## src/rtl/edge_mon_pkg.sv

```systemverilog
// Shared types and default parameters for the edge window monitor.
// rpt_t describes one window report at the default counter width.
package edge_mon_pkg;

    localparam int CNT_W_DEF       = 8;
    localparam int WINDOW_DEF      = 16;
    localparam int SYNC_STAGES_DEF = 2;

    typedef enum logic {
        ST_IDLE = 1'b0,
        ST_RUN  = 1'b1
    } state_t;

    typedef struct packed {
        logic [CNT_W_DEF-1:0] rise;
        logic [CNT_W_DEF-1:0] fall;
        logic                 sat;
    } rpt_t;

endpackage

```

## src/rtl/bit_sync_filter.sv

```systemverilog
// Multi-flop synchronizer for one asynchronous bit, with an optional
// one-cycle glitch filter selected by the GLITCH_FILTER_EN macro.
module bit_sync_filter #(
    parameter int SYNC_STAGES = 2
) (
    input  logic clk,
    input  logic rst_n,
    input  logic i_din,
    output logic o_level
);

    logic [SYNC_STAGES-1:0] r_sync;

    always_ff @(posedge clk or negedge rst_n) begin
        if (!rst_n) begin
            r_sync <= '0;
        end else begin
            r_sync <= {r_sync[SYNC_STAGES-2:0], i_din};
        end
    end

`ifdef GLITCH_FILTER_EN
    // Follow the input only once two consecutive samples agree.
    logic r_filt;

    always_ff @(posedge clk or negedge rst_n) begin
        if (!rst_n) begin
            r_filt <= 1'b0;
        end else if (r_sync[SYNC_STAGES-1] == r_sync[SYNC_STAGES-2]) begin
            r_filt <= r_sync[SYNC_STAGES-1];
        end
    end

    assign o_level = r_filt;
`else
    assign o_level = r_sync[SYNC_STAGES-1];
`endif

endmodule

```

## src/rtl/edge_window_monitor.sv

```systemverilog
// Counts rising/falling edges of din per WINDOW cycles and reports them over
// a valid/ready port. Glitch filtering is optional (GLITCH_FILTER_EN).
//   state   | meaning
//   ST_IDLE | not counting, edge detections discarded
//   ST_RUN  | pulses emitted, edges counted per window
module edge_window_monitor
    import edge_mon_pkg::*;
#(
    parameter int CNT_W       = CNT_W_DEF,
    parameter int WINDOW      = WINDOW_DEF,
    parameter int SYNC_STAGES = SYNC_STAGES_DEF
) (
    input  logic             clk,
    input  logic             rst_n,
    input  logic             en,
    input  logic             clr,
    input  logic             din,
    output logic             rise_pulse,
    output logic             fall_pulse,
    output logic             rpt_valid,
    input  logic             rpt_ready,
    output logic [CNT_W-1:0] rpt_rise,
    output logic [CNT_W-1:0] rpt_fall,
    output logic             rpt_sat,
    output logic             rpt_ovr
);

    localparam int               WC_W    = $clog2(WINDOW);
    localparam logic [WC_W-1:0]  WC_LAST = WC_W'(WINDOW - 1);
    localparam logic [CNT_W-1:0] CNT_MAX = '1;

    state_t           r_state, w_state_nxt;
    logic             w_level, r_prev;
    logic             w_run, w_rise, w_fall, w_win_end;
    logic [WC_W-1:0]  r_wcnt;
    logic [CNT_W-1:0] r_live_rise, r_live_fall, w_rise_nxt, w_fall_nxt;
    logic             r_live_sat, w_sat_nxt;
    logic             r_rise_pulse, r_fall_pulse;
    logic             r_valid, r_ovr, r_rpt_sat;
    logic [CNT_W-1:0] r_rpt_rise, r_rpt_fall;

    bit_sync_filter #(.SYNC_STAGES(SYNC_STAGES)) u_sync (
        .clk     (clk),
        .rst_n   (rst_n),
        .i_din   (din),
        .o_level (w_level)
    );

    always_ff @(posedge clk or negedge rst_n) begin
        if (!rst_n) begin
            r_state <= ST_IDLE;
        end else begin
            r_state <= w_state_nxt;
        end
    end

    always_comb begin
        w_state_nxt = r_state;
        case (r_state)
            ST_IDLE: if (en)  w_state_nxt = ST_RUN;
            ST_RUN:  if (!en) w_state_nxt = ST_IDLE;
            default: w_state_nxt = ST_IDLE;
        endcase
    end

    assign w_run     = (r_state == ST_RUN);
    assign w_rise    = w_run & w_level & ~r_prev;
    assign w_fall    = w_run & ~w_level & r_prev;
    assign w_win_end = w_run & (r_wcnt == WC_LAST);

    // Counts including this cycle's edge, so a window-end snapshot sees it.
    always_comb begin
        w_rise_nxt = r_live_rise;
        w_fall_nxt = r_live_fall;
        w_sat_nxt  = r_live_sat;
        if (w_rise) begin
            if (r_live_rise == CNT_MAX) w_sat_nxt  = 1'b1;
            else                        w_rise_nxt = r_live_rise + 1'b1;
        end
        if (w_fall) begin
            if (r_live_fall == CNT_MAX) w_sat_nxt  = 1'b1;
            else                        w_fall_nxt = r_live_fall + 1'b1;
        end
    end

    always_ff @(posedge clk or negedge rst_n) begin
        if (!rst_n) begin
            r_prev       <= 1'b0;
            r_rise_pulse <= 1'b0;
            r_fall_pulse <= 1'b0;
        end else begin
            r_prev       <= w_level;
            r_rise_pulse <= w_rise;
            r_fall_pulse <= w_fall;
        end
    end

    always_ff @(posedge clk or negedge rst_n) begin
        if (!rst_n) begin
            r_wcnt      <= '0;
            r_live_rise <= '0;
            r_live_fall <= '0;
            r_live_sat  <= 1'b0;
        end else if (clr || !w_run || w_win_end) begin
            r_wcnt      <= '0;
            r_live_rise <= '0;
            r_live_fall <= '0;
            r_live_sat  <= 1'b0;
        end else begin
            r_wcnt      <= r_wcnt + 1'b1;
            r_live_rise <= w_rise_nxt;
            r_live_fall <= w_fall_nxt;
            r_live_sat  <= w_sat_nxt;
        end
    end

    always_ff @(posedge clk or negedge rst_n) begin
        if (!rst_n) begin
            r_valid    <= 1'b0;
            r_ovr      <= 1'b0;
            r_rpt_rise <= '0;
            r_rpt_fall <= '0;
            r_rpt_sat  <= 1'b0;
        end else if (clr) begin
            r_valid <= 1'b0;
            r_ovr   <= 1'b0;
        end else if (w_win_end) begin
            r_valid    <= 1'b1;
            r_rpt_rise <= w_rise_nxt;
            r_rpt_fall <= w_fall_nxt;
            r_rpt_sat  <= w_sat_nxt;
            if (r_valid && !rpt_ready) r_ovr <= 1'b1;
        end else if (r_valid && rpt_ready) begin
            r_valid <= 1'b0;
        end
    end

    assign rise_pulse = r_rise_pulse;
    assign fall_pulse = r_fall_pulse;
    assign rpt_valid  = r_valid;
    assign rpt_ovr    = r_ovr;
    assign rpt_rise   = r_rpt_rise;
    assign rpt_fall   = r_rpt_fall;
    assign rpt_sat    = r_rpt_sat;

endmodule

```

## config.mk

```make
export PLATFORM = asap7
export DESIGN_NAME = edge_window_monitor
export DESIGN_NICKNAME = d
export VERILOG_FILES = /design/src/rtl/edge_mon_pkg.sv /design/src/rtl/bit_sync_filter.sv /design/src/rtl/edge_window_monitor.sv
export SDC_FILE = /design/constraint.sdc
export NUM_CORES = 1
export LEC_CHECK = 0
export ABC_AREA = 1
export BUFFER_PORTS_ARGS = -buffer_cell BUFx4_ASAP7_75t_R
export CAP_MARGIN = 30
export CORE_MARGIN = 1.5
export CORE_UTILIZATION = 45
export CORNER = TC
export DETAILED_ROUTE_END_ITERATION = 12
export PLACE_DENSITY = 0.65
export SYNTH_ARGS = -nofsm -noshare
export SYNTH_HDL_FRONTEND = slang
export SYNTH_SLANG_ARGS = --single-unit
```

## constraint.sdc

```tcl
# times in ps, capacitances in fF
create_clock -name clk -period 300 [get_ports clk]
set_clock_uncertainty 15 [all_clocks]
set_input_delay 45 -clock clk [delete_from_list [all_inputs] [get_ports clk]]
set_output_delay 45 -clock clk [all_outputs]
set_load 5 [all_outputs]
```

======== Yosys cells after proc, flatten, opt, wreduce, memory -nomap -nowiden ========
Index checks and enable logic that the tools add are counted.
storage, ports and cells
  bits of input ports ..................... 6
  logic and storage cells ................. 58
  register bits ........................... 46
  output and inout port bits .............. 21
cells by class
  muxes and demuxes ....................... 19
  add/sub/neg operators ................... 3
  eq/ne operators ......................... 3
  bitwise logic cells ..................... 8
  reduce and logical (&&, ||, !) cells .... 11
operators by type and width
  cell                                                           count
  8-bit 2-to-1 mux                                               6
  8-bit by 1-bit adder with 8-bit output, second input constant  2
  8-bit equality test, second input constant                     2
  1-bit 2-to-1 mux                                               12
  1-bit AND                                                      5
  4-bit by 1-bit adder with 4-bit output, second input constant  1
  4-bit equality test, second input constant                     1
  4-bit 2-to-1 mux                                               1
  2-bit AND reduction                                            2
  2-bit nonzero test                                             2
  1-bit inverter                                                 3
  3-bit nonzero test                                             1
  1-bit logical AND                                              2
  1-bit zero test                                                2
  1-bit logical OR                                               2

======== Longest topological paths before layout ========
Gate-level depths: netlist (run 1).
  word-level depth ........................ 6
  depth in mapped cells ................... 7
  depth with buffers taken out ............ 7

======== Hierarchy ========
A second synthesis (run 1) with hierarchy kept.
second synthesis, totals
  cells, all modules ...................... 231
  area total of the unflattened synthesis .. 35.021 sq um
by module, submodules not included
  module               times used  cells each  seq. area each (sq um)  area an instance (sq um)
  edge_window_monitor  1           226         16.680                  34.073
  bit_sync_filter      1           5           0.758                   0.948

======== Least setup slack after synthesis (run 1) ========
OpenSTA, ideal clock, no wires.
  path kind ............................... register -> register
  start point ............................. register r_state
  end point ............................... register r_rpt_rise[2], in the netlist rpt_rise[2]
  cell stages (with the launch flop) ...... 6
  data required time ...................... 258.1 ps
  slack ................................... 44.2 ps
  setup time .............................. 26.9 ps
  period minus slack after synthesis ...... 255.8 ps
  path buffers ............................ 1
  arrival ................................. 213.9 ps
  cell sequence ........................... DFFASRHQNx1 NOR2x2 NAND2x2 INVx5 BUFx6f OAI21x1
between the ends
  cells in the longest elaborated chain, start to end .. 3
  elaborated cells on any way between the ends .. 5
ends and longest elaborated chain
  what                     RTL line                    text
  start, declared          edge_window_monitor.sv:32   state_t r_state, w_state_nxt;
  start signal, assigned   edge_window_monitor.sv:53   r_state <= w_state_nxt;
  1-bit AND (2 in series)  edge_window_monitor.sv:67   assign w_rise = w_run & w_level & ~r_prev;
  8-bit 2-to-1 mux         edge_window_monitor.sv:76   if (w_rise) begin
  end signal, assigned     edge_window_monitor.sv:129  r_rpt_rise <= w_rise_nxt;
  end, declared            edge_window_monitor.sv:40   logic [CNT_W-1:0] r_rpt_rise, r_rpt_fall;
Several ways; a longest one is shown, not always the timed one.
A chain may end at the register's enable or synchronous reset.

======== Final worst setup path (run 1) ========
  start point ............................. register r_state
  end point ............................... register r_rpt_rise[6], in the netlist rpt_rise[6]
Same word-level chain as after synthesis.

==> flow_summary.toml, run 1 <==
[sta]
fmax_mhz = 3670
period_share_pct = 90.8
hold_violations = 0
slew_viol_final = 0
slew_headroom_pct = 65.1
period_minus_slack_ps = 272
rsz0062_at_grt = "no"
tightest_slew_ps = 112
tns_ps = 0
setup_violations = 0
hold_slack_ps = 3.40

[critical_path]
path_cells = "NOR2x2 -> NAND2x2 -> BUFx3 -> AND2x2 -> AOI21x1"
path_max_fanout = 11
critPathArrivalTime_ps = 295
critical_path.endpoint_type = "flop"
crit_family = "flip-flops"
critical_path_buf_inv_count = 1
slowest_stage = "DFFASRHQNx1"
r2r_slack_ps = 28
max_stage_delay_ps = 99
crit_path_start_kind = "flop"
cp.required_ps = 322
criticalPathCategory = "flop to flop"

[detailed_routing]
vias = 2079
wire_per_inst_um = 1.43
post-route-drc-count = 0
ant_nets = 0
viasPerCell = 5.43
first_iter_violations = 34
wl_um = 547
first_pass_iters = 2

[pwr]
p_seq_share_pct = 49.2
ir_worst_vdd_v = 0.00211
power_switching_uw = 74.0
leakage_uw = 0.0325
power_uw = 251
intPower_uw = 177
p_sw_share_pct = 29.5
power.share.clock_pct = 42.5
power_frac_comb_pct = 8.3
p_per_area_mw_per_mm2 = 5860

[clock_network]
cts_root_buf = "BUFx2"
cts_tree = "built"
clockBufferDepth = 2
ctsResizeCount = 0
htreeDepth = 2
clk_pin_slew_ps = 39
cts.sinks = 46
cts_made_buffers = 5
clock_latency_ps = 56

[status]
outcome = "completed"

[synth]
yosys_warnings = 1
synth_area_um2 = 35.4
ys_seq_area_share_pct = 49.3
syn_area_per_cell_um2 = 0.150
synth_seq_cells = 46
synth_cell_types = 27
syn_inst = 236

[global_route]
grt_pass1_wl_um = 953
use_m2_pct = 11.3
grt.total_usage_pct = 5.31
use_m3_pct = 10.9
busiest_layer = "M2"
use_m4_pct = 2.08
overflow = 0
grt_pass1_vias = 2074
grt_max_degree = 47

[floorplan]
core_area_um2 = 76.5
die_y_um = 11.9
initial_utilization_pct = 46.3
dieWidth_um = 11.9
rows = 32
dieArea_um2 = 141
io_pins = 27

[cells_and_area]
syn2layout_area_growth_pct = 20.9
drive_gt1_share_pct = 27.6
layout.nets = 324
finish.utilization_pct = 55.9
n_antenna_cell = 0

[placement]
routabilityCongestion = 0.525
portBuffers = 26
dp_hpwl_um = 414

[hold_path]
hold_class = "primary input to asynchronous set/reset pin"

[job]
cap_violations = 0
[power groups by stage]
stage | Combinational, µW | Clock, µW | Sequential [µW]
detailed placement | 19.5 | 0 | 128
global route | 22.3 | 114 | 123
floorplan | 13.3 | 0 | 128
finish | 20.7 | 107 | 123
global placement | 19.5 | 0 | 128
CTS | 20.6 | 109 | 123
[per-stage QoR]
stage                     worst slack, ps  cells  instance area, µm²
after floorplan                      44.2    281                37.4
after global placement               33.6    369                41.5
after detailed placement             29.1    369                41.5
after CTS                            24.5    382                42.7
after global routing                 15.6    383                42.8
final                                27.7    383                42.8
[timing repair]
| item | 4_1_cts | 5_1_grt |
|---|---|---|
| hold endpoints to repair | 48 | 1 |
| setup buffers | 0 | 0 |
| hold buffers | 5 | 1 |
[synthesized netlist by cell type]
library cell / n / area share, %
OR3x1: 1 / 0.25
INVx1: 41 / 5.1
NAND2x1: 18 / 4.4
AND3x1: 2 / 0.49
AOI21x1: 16 / 5.3
XOR2x1: 1 / 0.49
NAND3x2: 2 / 1.6
NAND2x2: 5 / 2.1
AO21x1: 6 / 1.5
AND3x4: 1 / 0.58
NOR3x1: 1 / 0.45
OR4x1: 2 / 0.58
AND2x2: 18 / 4.4
XOR2x2: 1 / 0.45
OAI21x1: 17 / 5.6
TIEHIx1: 1 / 0.12
NOR2x2: 7 / 2.9
NOR2x1: 30 / 7.4
INVx4: 2 / 0.49
BUFx6f: 4 / 1.6
INVx2: 2 / 0.33
OA21x2: 6 / 1.7
DFFASRHQNx1: 46 / 49
NOR3x2: 1 / 0.82
NAND3x1: 3 / 1.4
AO32x1: 1 / 0.33
INVx5: 1 / 0.29
[worst paths after layout]
check / to / cells past startpoint / startpoint
worst max-delay path: rpt_rise[6]$_DFFE_PN0P_ / 5 / r_state$_DFF_PN0_
worst max register to register: rpt_rise[6]$_DFFE_PN0P_ / 5 / r_state$_DFF_PN0_
min in group clk: rpt_ovr$_DFFE_PN0P_ / 3 / clr
worst min-delay path: rpt_rise[2]$_DFFE_PN0P_ / 2 / rst_n
worst min register to register: u_sync.r_sync[1]$_DFF_PN0_ / 1 / u_sync.r_sync[0]$_DFF_PN0_
max in group asynchronous: rpt_valid$_DFFE_PN0P_ / 2 / rst_n
[sequential cells by signal, summed over array words and instances (netlist names), 2 cells and up]
signal,flops
u_sync.r_sync,2
r_live_fall,8
rpt_rise,8
rpt_fall,8
r_wcnt,4
r_live_rise,8
[placed cells by master, fill, tap and decap left out, types with 2 or more instances in the layout]
cell type and count:
NAND2x2 5, INVx4 2, AND2x2 18, DFFASRHQNx1 46, OA21x2 6, BUFx2 11
TIEHIx1 46, NAND3x2 2, AOI21x1 16, BUFx4 26, NOR2x2 7, OAI21x1 17
INVx1 41, NAND2x1 18, AND3x1 2, AO21x1 6, NOR2x1 30, BUFx8 3
OR4x1 2, INVx2 2, BUFx3 2, NAND3x1 3
[final cells by class]
| cell class | count | area (µm²) |
|---|---|---|
| Clock buffer | 8 | 0.889 |
| Fill cell | 417 | 33.7 |
| Inverter | 46 | 2.19 |
| Multi-Input combinational cell | 139 | 15.1 |
| Sequential cell | 46 | 17.4 |
| Tap cell | 64 | 1.87 |
| Tie cell | 46 | 2.01 |
| Timing Repair Buffer | 34 | 3.27 |
[routing by layer]
layer / wire (µm) / share of wire [%]
M2: 217 / 40
M3: 276 / 50
M4: 34 / 6.2
M5: 18 / 3.3
M6: 0 / 0
M7: 0 / 0
[cell families (layout without fill, tap and decap cells)]
| family | Yosys count | after routing | share of synthesized area (%) |
|---|---|---|---|
| and+or+nand+nor | 91 | 91 | 27.4 |
| buffers and inverters | 50 | 88 | 7.83 |
| other | 1 | 46 | 0.124 |
| DFF | 46 | 46 | 49.3 |
| AOI/OAI and AO/OA | 46 | 46 | 14.4 |
| xor gates and xnor gates | 2 | 2 | 0.947 |
Note: power is estimated with default switching activity, not from simulation.
==> run 2, diff against run 1 <==
- CORE_UTILIZATION: 45 -> 35
- PLACE_DENSITY: 0.65 -> not set
==> flow_summary.toml, run 2 (synthesized netlist as in run 1, its figures left out) <==
[critical_path]
cp.required_ps = 321
path_max_fanout = 12
r2r.worst_path.cells = 5
critical_path.endpoint_type = "flop"
critPathArrivalTime_ps = 289
criticalPathCategory = "flop to flop"
r2r_slack_ps = 32
crit_path_start_kind = "flop"

[global_route]
grt_max_degree = 47
grt_pass1_vias = 1965
grt.total_usage_pct = 4.30
use_m4_pct = 1.21
busiest_layer = "M2"
overflow = 0
use_m2_pct = 10.2
use_m3_pct = 8.19
grt_pass1_wl_um = 937

[cells_and_area]
syn2layout_area_growth_pct = 20.7
stdcell_count = 391
layout.nets = 325
drive_gt1_share_pct = 27.6
n_antenna_cell = 0
final_area_um2 = 42.7
mostFrequentLayoutCells = "DFFASRHQNx1, TIEHIx1, INVx1, NOR2x1, BUFx4"

[clock_network]
clk_pin_slew_ps = 36
cts_made_buffers = 5
clock_latency_ps = 55
cts_tree = "built"
cts_root_buf = "BUFx2"
clockBufferDepth = 2
htreeDepth = 2
cts.sinks = 46
postCtsSetupBuffers = 0

[placement]
dpl_cell_area_um2 = 41.7
dp_hpwl_um = 418
routabilityCongestion = 0.516
dpl_worst_slack_ps = 32.3
portBuffers = 26
place_inst = 377

[sta]
tightest_slew_ps = 113
fmax_mhz = 3730
rsz0062_at_grt = "no"
setup_violations = 0
period_share_pct = 89.3
setup_ws_ps = 32.2
hold_violations = 0
slew_viol_final = 0
period_minus_slack_ps = 268
tns_ps = 0
slew_headroom_pct = 64.7

[pwr]
leakage_uw = 0.0320
ir_worst_vdd_v = 0.00183
p_per_area_mw_per_mm2 = 5190

[detailed_routing]
wl_m2_um = 232
wl_um = 550
route.m4.wl_um = 39
first_pass_iters = 3
ant_nets = 0
wire_per_inst_um = 1.41
viasPerCell = 5.26
route.m3.wl_um = 260
vias = 2058
post-route-drc-count = 0
first_iter_violations = 43

[floorplan]
core_area_um2 = 97.6
rows = 36
dieWidth_um = 13.1
die_y_um = 13.1
dieArea_um2 = 170
initial_utilization_pct = 36.3
io_pins = 27

[hold_path]
hold_class = "primary input to asynchronous set/reset pin"

[status]
outcome = "completed"

[job]
cap_violations = 0
==> run 2: cell count changes in the layout (fill, tap and decap cells not counted) <==
cell,change
BUFx8,-3
BUFx2,+3
==> run 2: report_power, final <==
group	internal [µW]	leakage, µW	switching (µW)
registers	121	0.00760	2.53
logic	5.75	0.0239	15.1
clock network	23.7	0.000477	53.7
==> run 2: final cells by class <==
| cell class | instances | area (µm²) |
|---|---|---|
| multi-input combinational | 139 | 15.1 |
| fill | 511 | 54.9 |
| clock buffer | 7 | 0.510 |
| timing repair buffer | 35 | 3.34 |
| sequential | 46 | 17.4 |
| tap | 72 | 2.10 |
| tie | 46 | 2.01 |
| inverter | 46 | 2.19 |
==> run 2: worst paths after layout <==
check / start / to
min: rst_n / rpt_rise[5]$_DFFE_PN0P_
min reg2reg: u_sync.r_sync[0]$_DFF_PN0_ / u_sync.r_sync[1]$_DFF_PN0_
max reg2reg: r_state$_DFF_PN0_ / rpt_fall[5]$_DFFE_PN0P_
max: r_state$_DFF_PN0_ / rpt_fall[5]$_DFFE_PN0P_
min in group clk: din / u_sync.r_sync[0]$_DFF_PN0_
max in group asynchronous: rst_n / r_live_fall[3]$_DFF_PN0_
==> run 2: timing repair <==
action / CTS / global route
hold buffers: 5 / 2
hold endpoints to repair: 48 / 2
gates resized for setup: 0 / 0
==> run 2: metrics by stage <==
stage	utilization (%)	hold slack (ps)	total power, µW
after floorplan	-	8.84	141
after global placement	42.7	31.8	148
after detailed placement	42.7	32.4	148
after CTS	43.6	1.86	224
after global routing	43.8	4.59	230
final	43.8	3.87	222
==> run 2: routing by layer <==
metal  vias up  part of all wire, %
M1         835                    -
M2        1133                   42
M3          73                   47
M4          17                  7.1
M5           0                  3.3
M6           0                    0
M7           -                    0
==> run 2: critical path, cell delays in order, from the launching register on <==
cell         delay [ps]
DFFASRHQNx1          98
NOR2x2               35
NAND2x2              24
BUFx3                37
AND2x2               28
AOI21x1              12
==> run 3, diff against run 2 <==
- PLACE_DENSITY_LB_ADDON: not set -> 0.1
==> flow_summary.toml, run 3 (synthesized netlist as in run 1, its figures left out) <==
[clock_network]
clockBufferDepth = 2
cts.sinks = 46
cts_made_buffers = 5
ctsResizeCount = 0
htreeDepth = 2
cts_root_buf = "BUFx2"
cts_tree = "built"
clock_latency_ps = 57
clk_pin_slew_ps = 42

[sta]
tightest_slew_ps = 116
rsz0062_at_grt = "no"
period_minus_slack_ps = 274
tns_ps = 0
setup_violations = 0
period_share_pct = 91.3
slew_viol_final = 0
fmax_mhz = 3650
hold_violations = 0
slew_headroom_pct = 63.7

[critical_path]
max_stage_delay_ps = 99
path_cells = "NOR2x2 -> NAND2x2 -> BUFx3 -> AND2x2 -> AOI21x1"
crit_path_start_kind = "flop"
path_max_fanout = 12
cp.required_ps = 322
slowest_stage = "DFFASRHQNx1"
critical_path.endpoint_type = "flop"
criticalPathCategory = "flop to flop"
critPathArrivalTime_ps = 296

[cells_and_area]
num-fill-cells = 543
layout.nets = 326
n_antenna_cell = 0
drive_gt1_share_pct = 28.0
mostFrequentLayoutCells = "DFFASRHQNx1, TIEHIx1, INVx1, NOR2x1, BUFx4"
multiInputGateArea_um2 = 15.1
syn2layout_area_growth_pct = 22.0
seq_area_um2 = 17.4

[global_route]
overflow = 0
grt_max_degree = 47
grt_pass1_vias = 2116
grt_pass1_wl_um = 996
grt.total_usage_pct = 4.59

[detailed_routing]
viasPerCell = 5.48
route.m3.wl_um = 285
wl_m2_um = 255
first_iter_violations = 67
route.m4.wl_um = 23
ant_nets = 0
wl_um = 586
first_pass_iters = 2
vias = 2152
post-route-drc-count = 0
wire_per_inst_um = 1.49

[floorplan]
io_pins = 27
rows = 36
dieArea_um2 = 170
die_y_um = 13.1
core_area_um2 = 97.6
dieWidth_um = 13.1
initial_utilization_pct = 36.3

[status]
outcome = "completed"

[pwr]
ir_worst_vdd_v = 0.00181
power_uw = 252
leakage_uw = 0.0327
p_per_area_mw_per_mm2 = 5840

[job]
cap_violations = 0

[hold_path]
hold_class = "primary input to asynchronous set/reset pin"

[placement]
dp_hpwl_um = 431
portBuffers = 26
routabilityCongestion = 0.489
## run 3: worst max-delay path: cells and delay by family, from the launching register on
| family | cells | cell delay, ps |
|---|---|---|
| AO/OA/AOI/OAI | 1 | 12 |
| buffers and inverters | 1 | 37 |
| flip-flops | 1 | 99 |
| AND/OR/NAND/NOR | 3 | 87 |
## run 3: worst paths after layout
path | start | to | slack (ps) | cells after the start
worst max register to register | r_state$_DFF_PN0_ | rpt_fall[5]$_DFFE_PN0P_ | 26 | 5
max in group asynchronous | rst_n | r_live_rise[0]$_DFF_PN0_ | 232 | 2
worst min-delay path | rst_n | r_wcnt[1]$_DFF_PN0_ | 3 | 2
worst min register to register | u_sync.r_sync[0]$_DFF_PN0_ | u_sync.r_sync[1]$_DFF_PN0_ | 29 | 1
min in group clk | en | r_state$_DFF_PN0_ | 7 | 3
worst max-delay path | r_state$_DFF_PN0_ | rpt_fall[5]$_DFFE_PN0P_ | 26 | 5
## run 3: report_power, final
| group | internal, µW | total (µW) | switching, µW |
|---|---|---|---|
| Clock | 50.4 | 108 | 57.3 |
| Combinational | 5.75 | 21.1 | 15.3 |
| Sequential | 121 | 123 | 2.54 |
## run 3: routing by layer
metal	vias up	track usage, %	share of wire, %
M5	0	1.54	3.6
M4	25	1.47	3.9
M3	57	9.02	49
M7	-	0	0
M6	0	0	0
M2	1234	10.4	44
M1	836	-	-
## run 3: repair_timing
| item | in CTS | in global routing |
|---|---|---|
| setup buffers | 0 | 0 |
| hold endpoints to repair | 48 | 2 |
| hold buffers | 5 | 3 |
## run 3: through the flow
step	cell area [µm²]	setup slack, ps	utilization (%)	instances	hold slack, ps
detailed placement	41.7	30.3	42.7	377	32.3
global placement	41.7	32.4	42.7	377	32.0
finish	43.2	26.2	44.2	393	2.70
CTS	43.0	24.2	44.0	390	1.07
floorplan	37.4	44.2	-	281	8.84
global route	43.2	12.5	44.2	393	1.73
## run 3: layout make-up
cell class | count | share of cell area [%]
Multi-Input combinational cell | 139 | 35.1
Tap cell | 72 | 4.86
Timing Repair Buffer | 36 | 7.90
Clock buffer | 8 | 2.06
Tie cell | 46 | 4.66
Inverter | 46 | 5.06
Sequential cell | 46 | 40.4
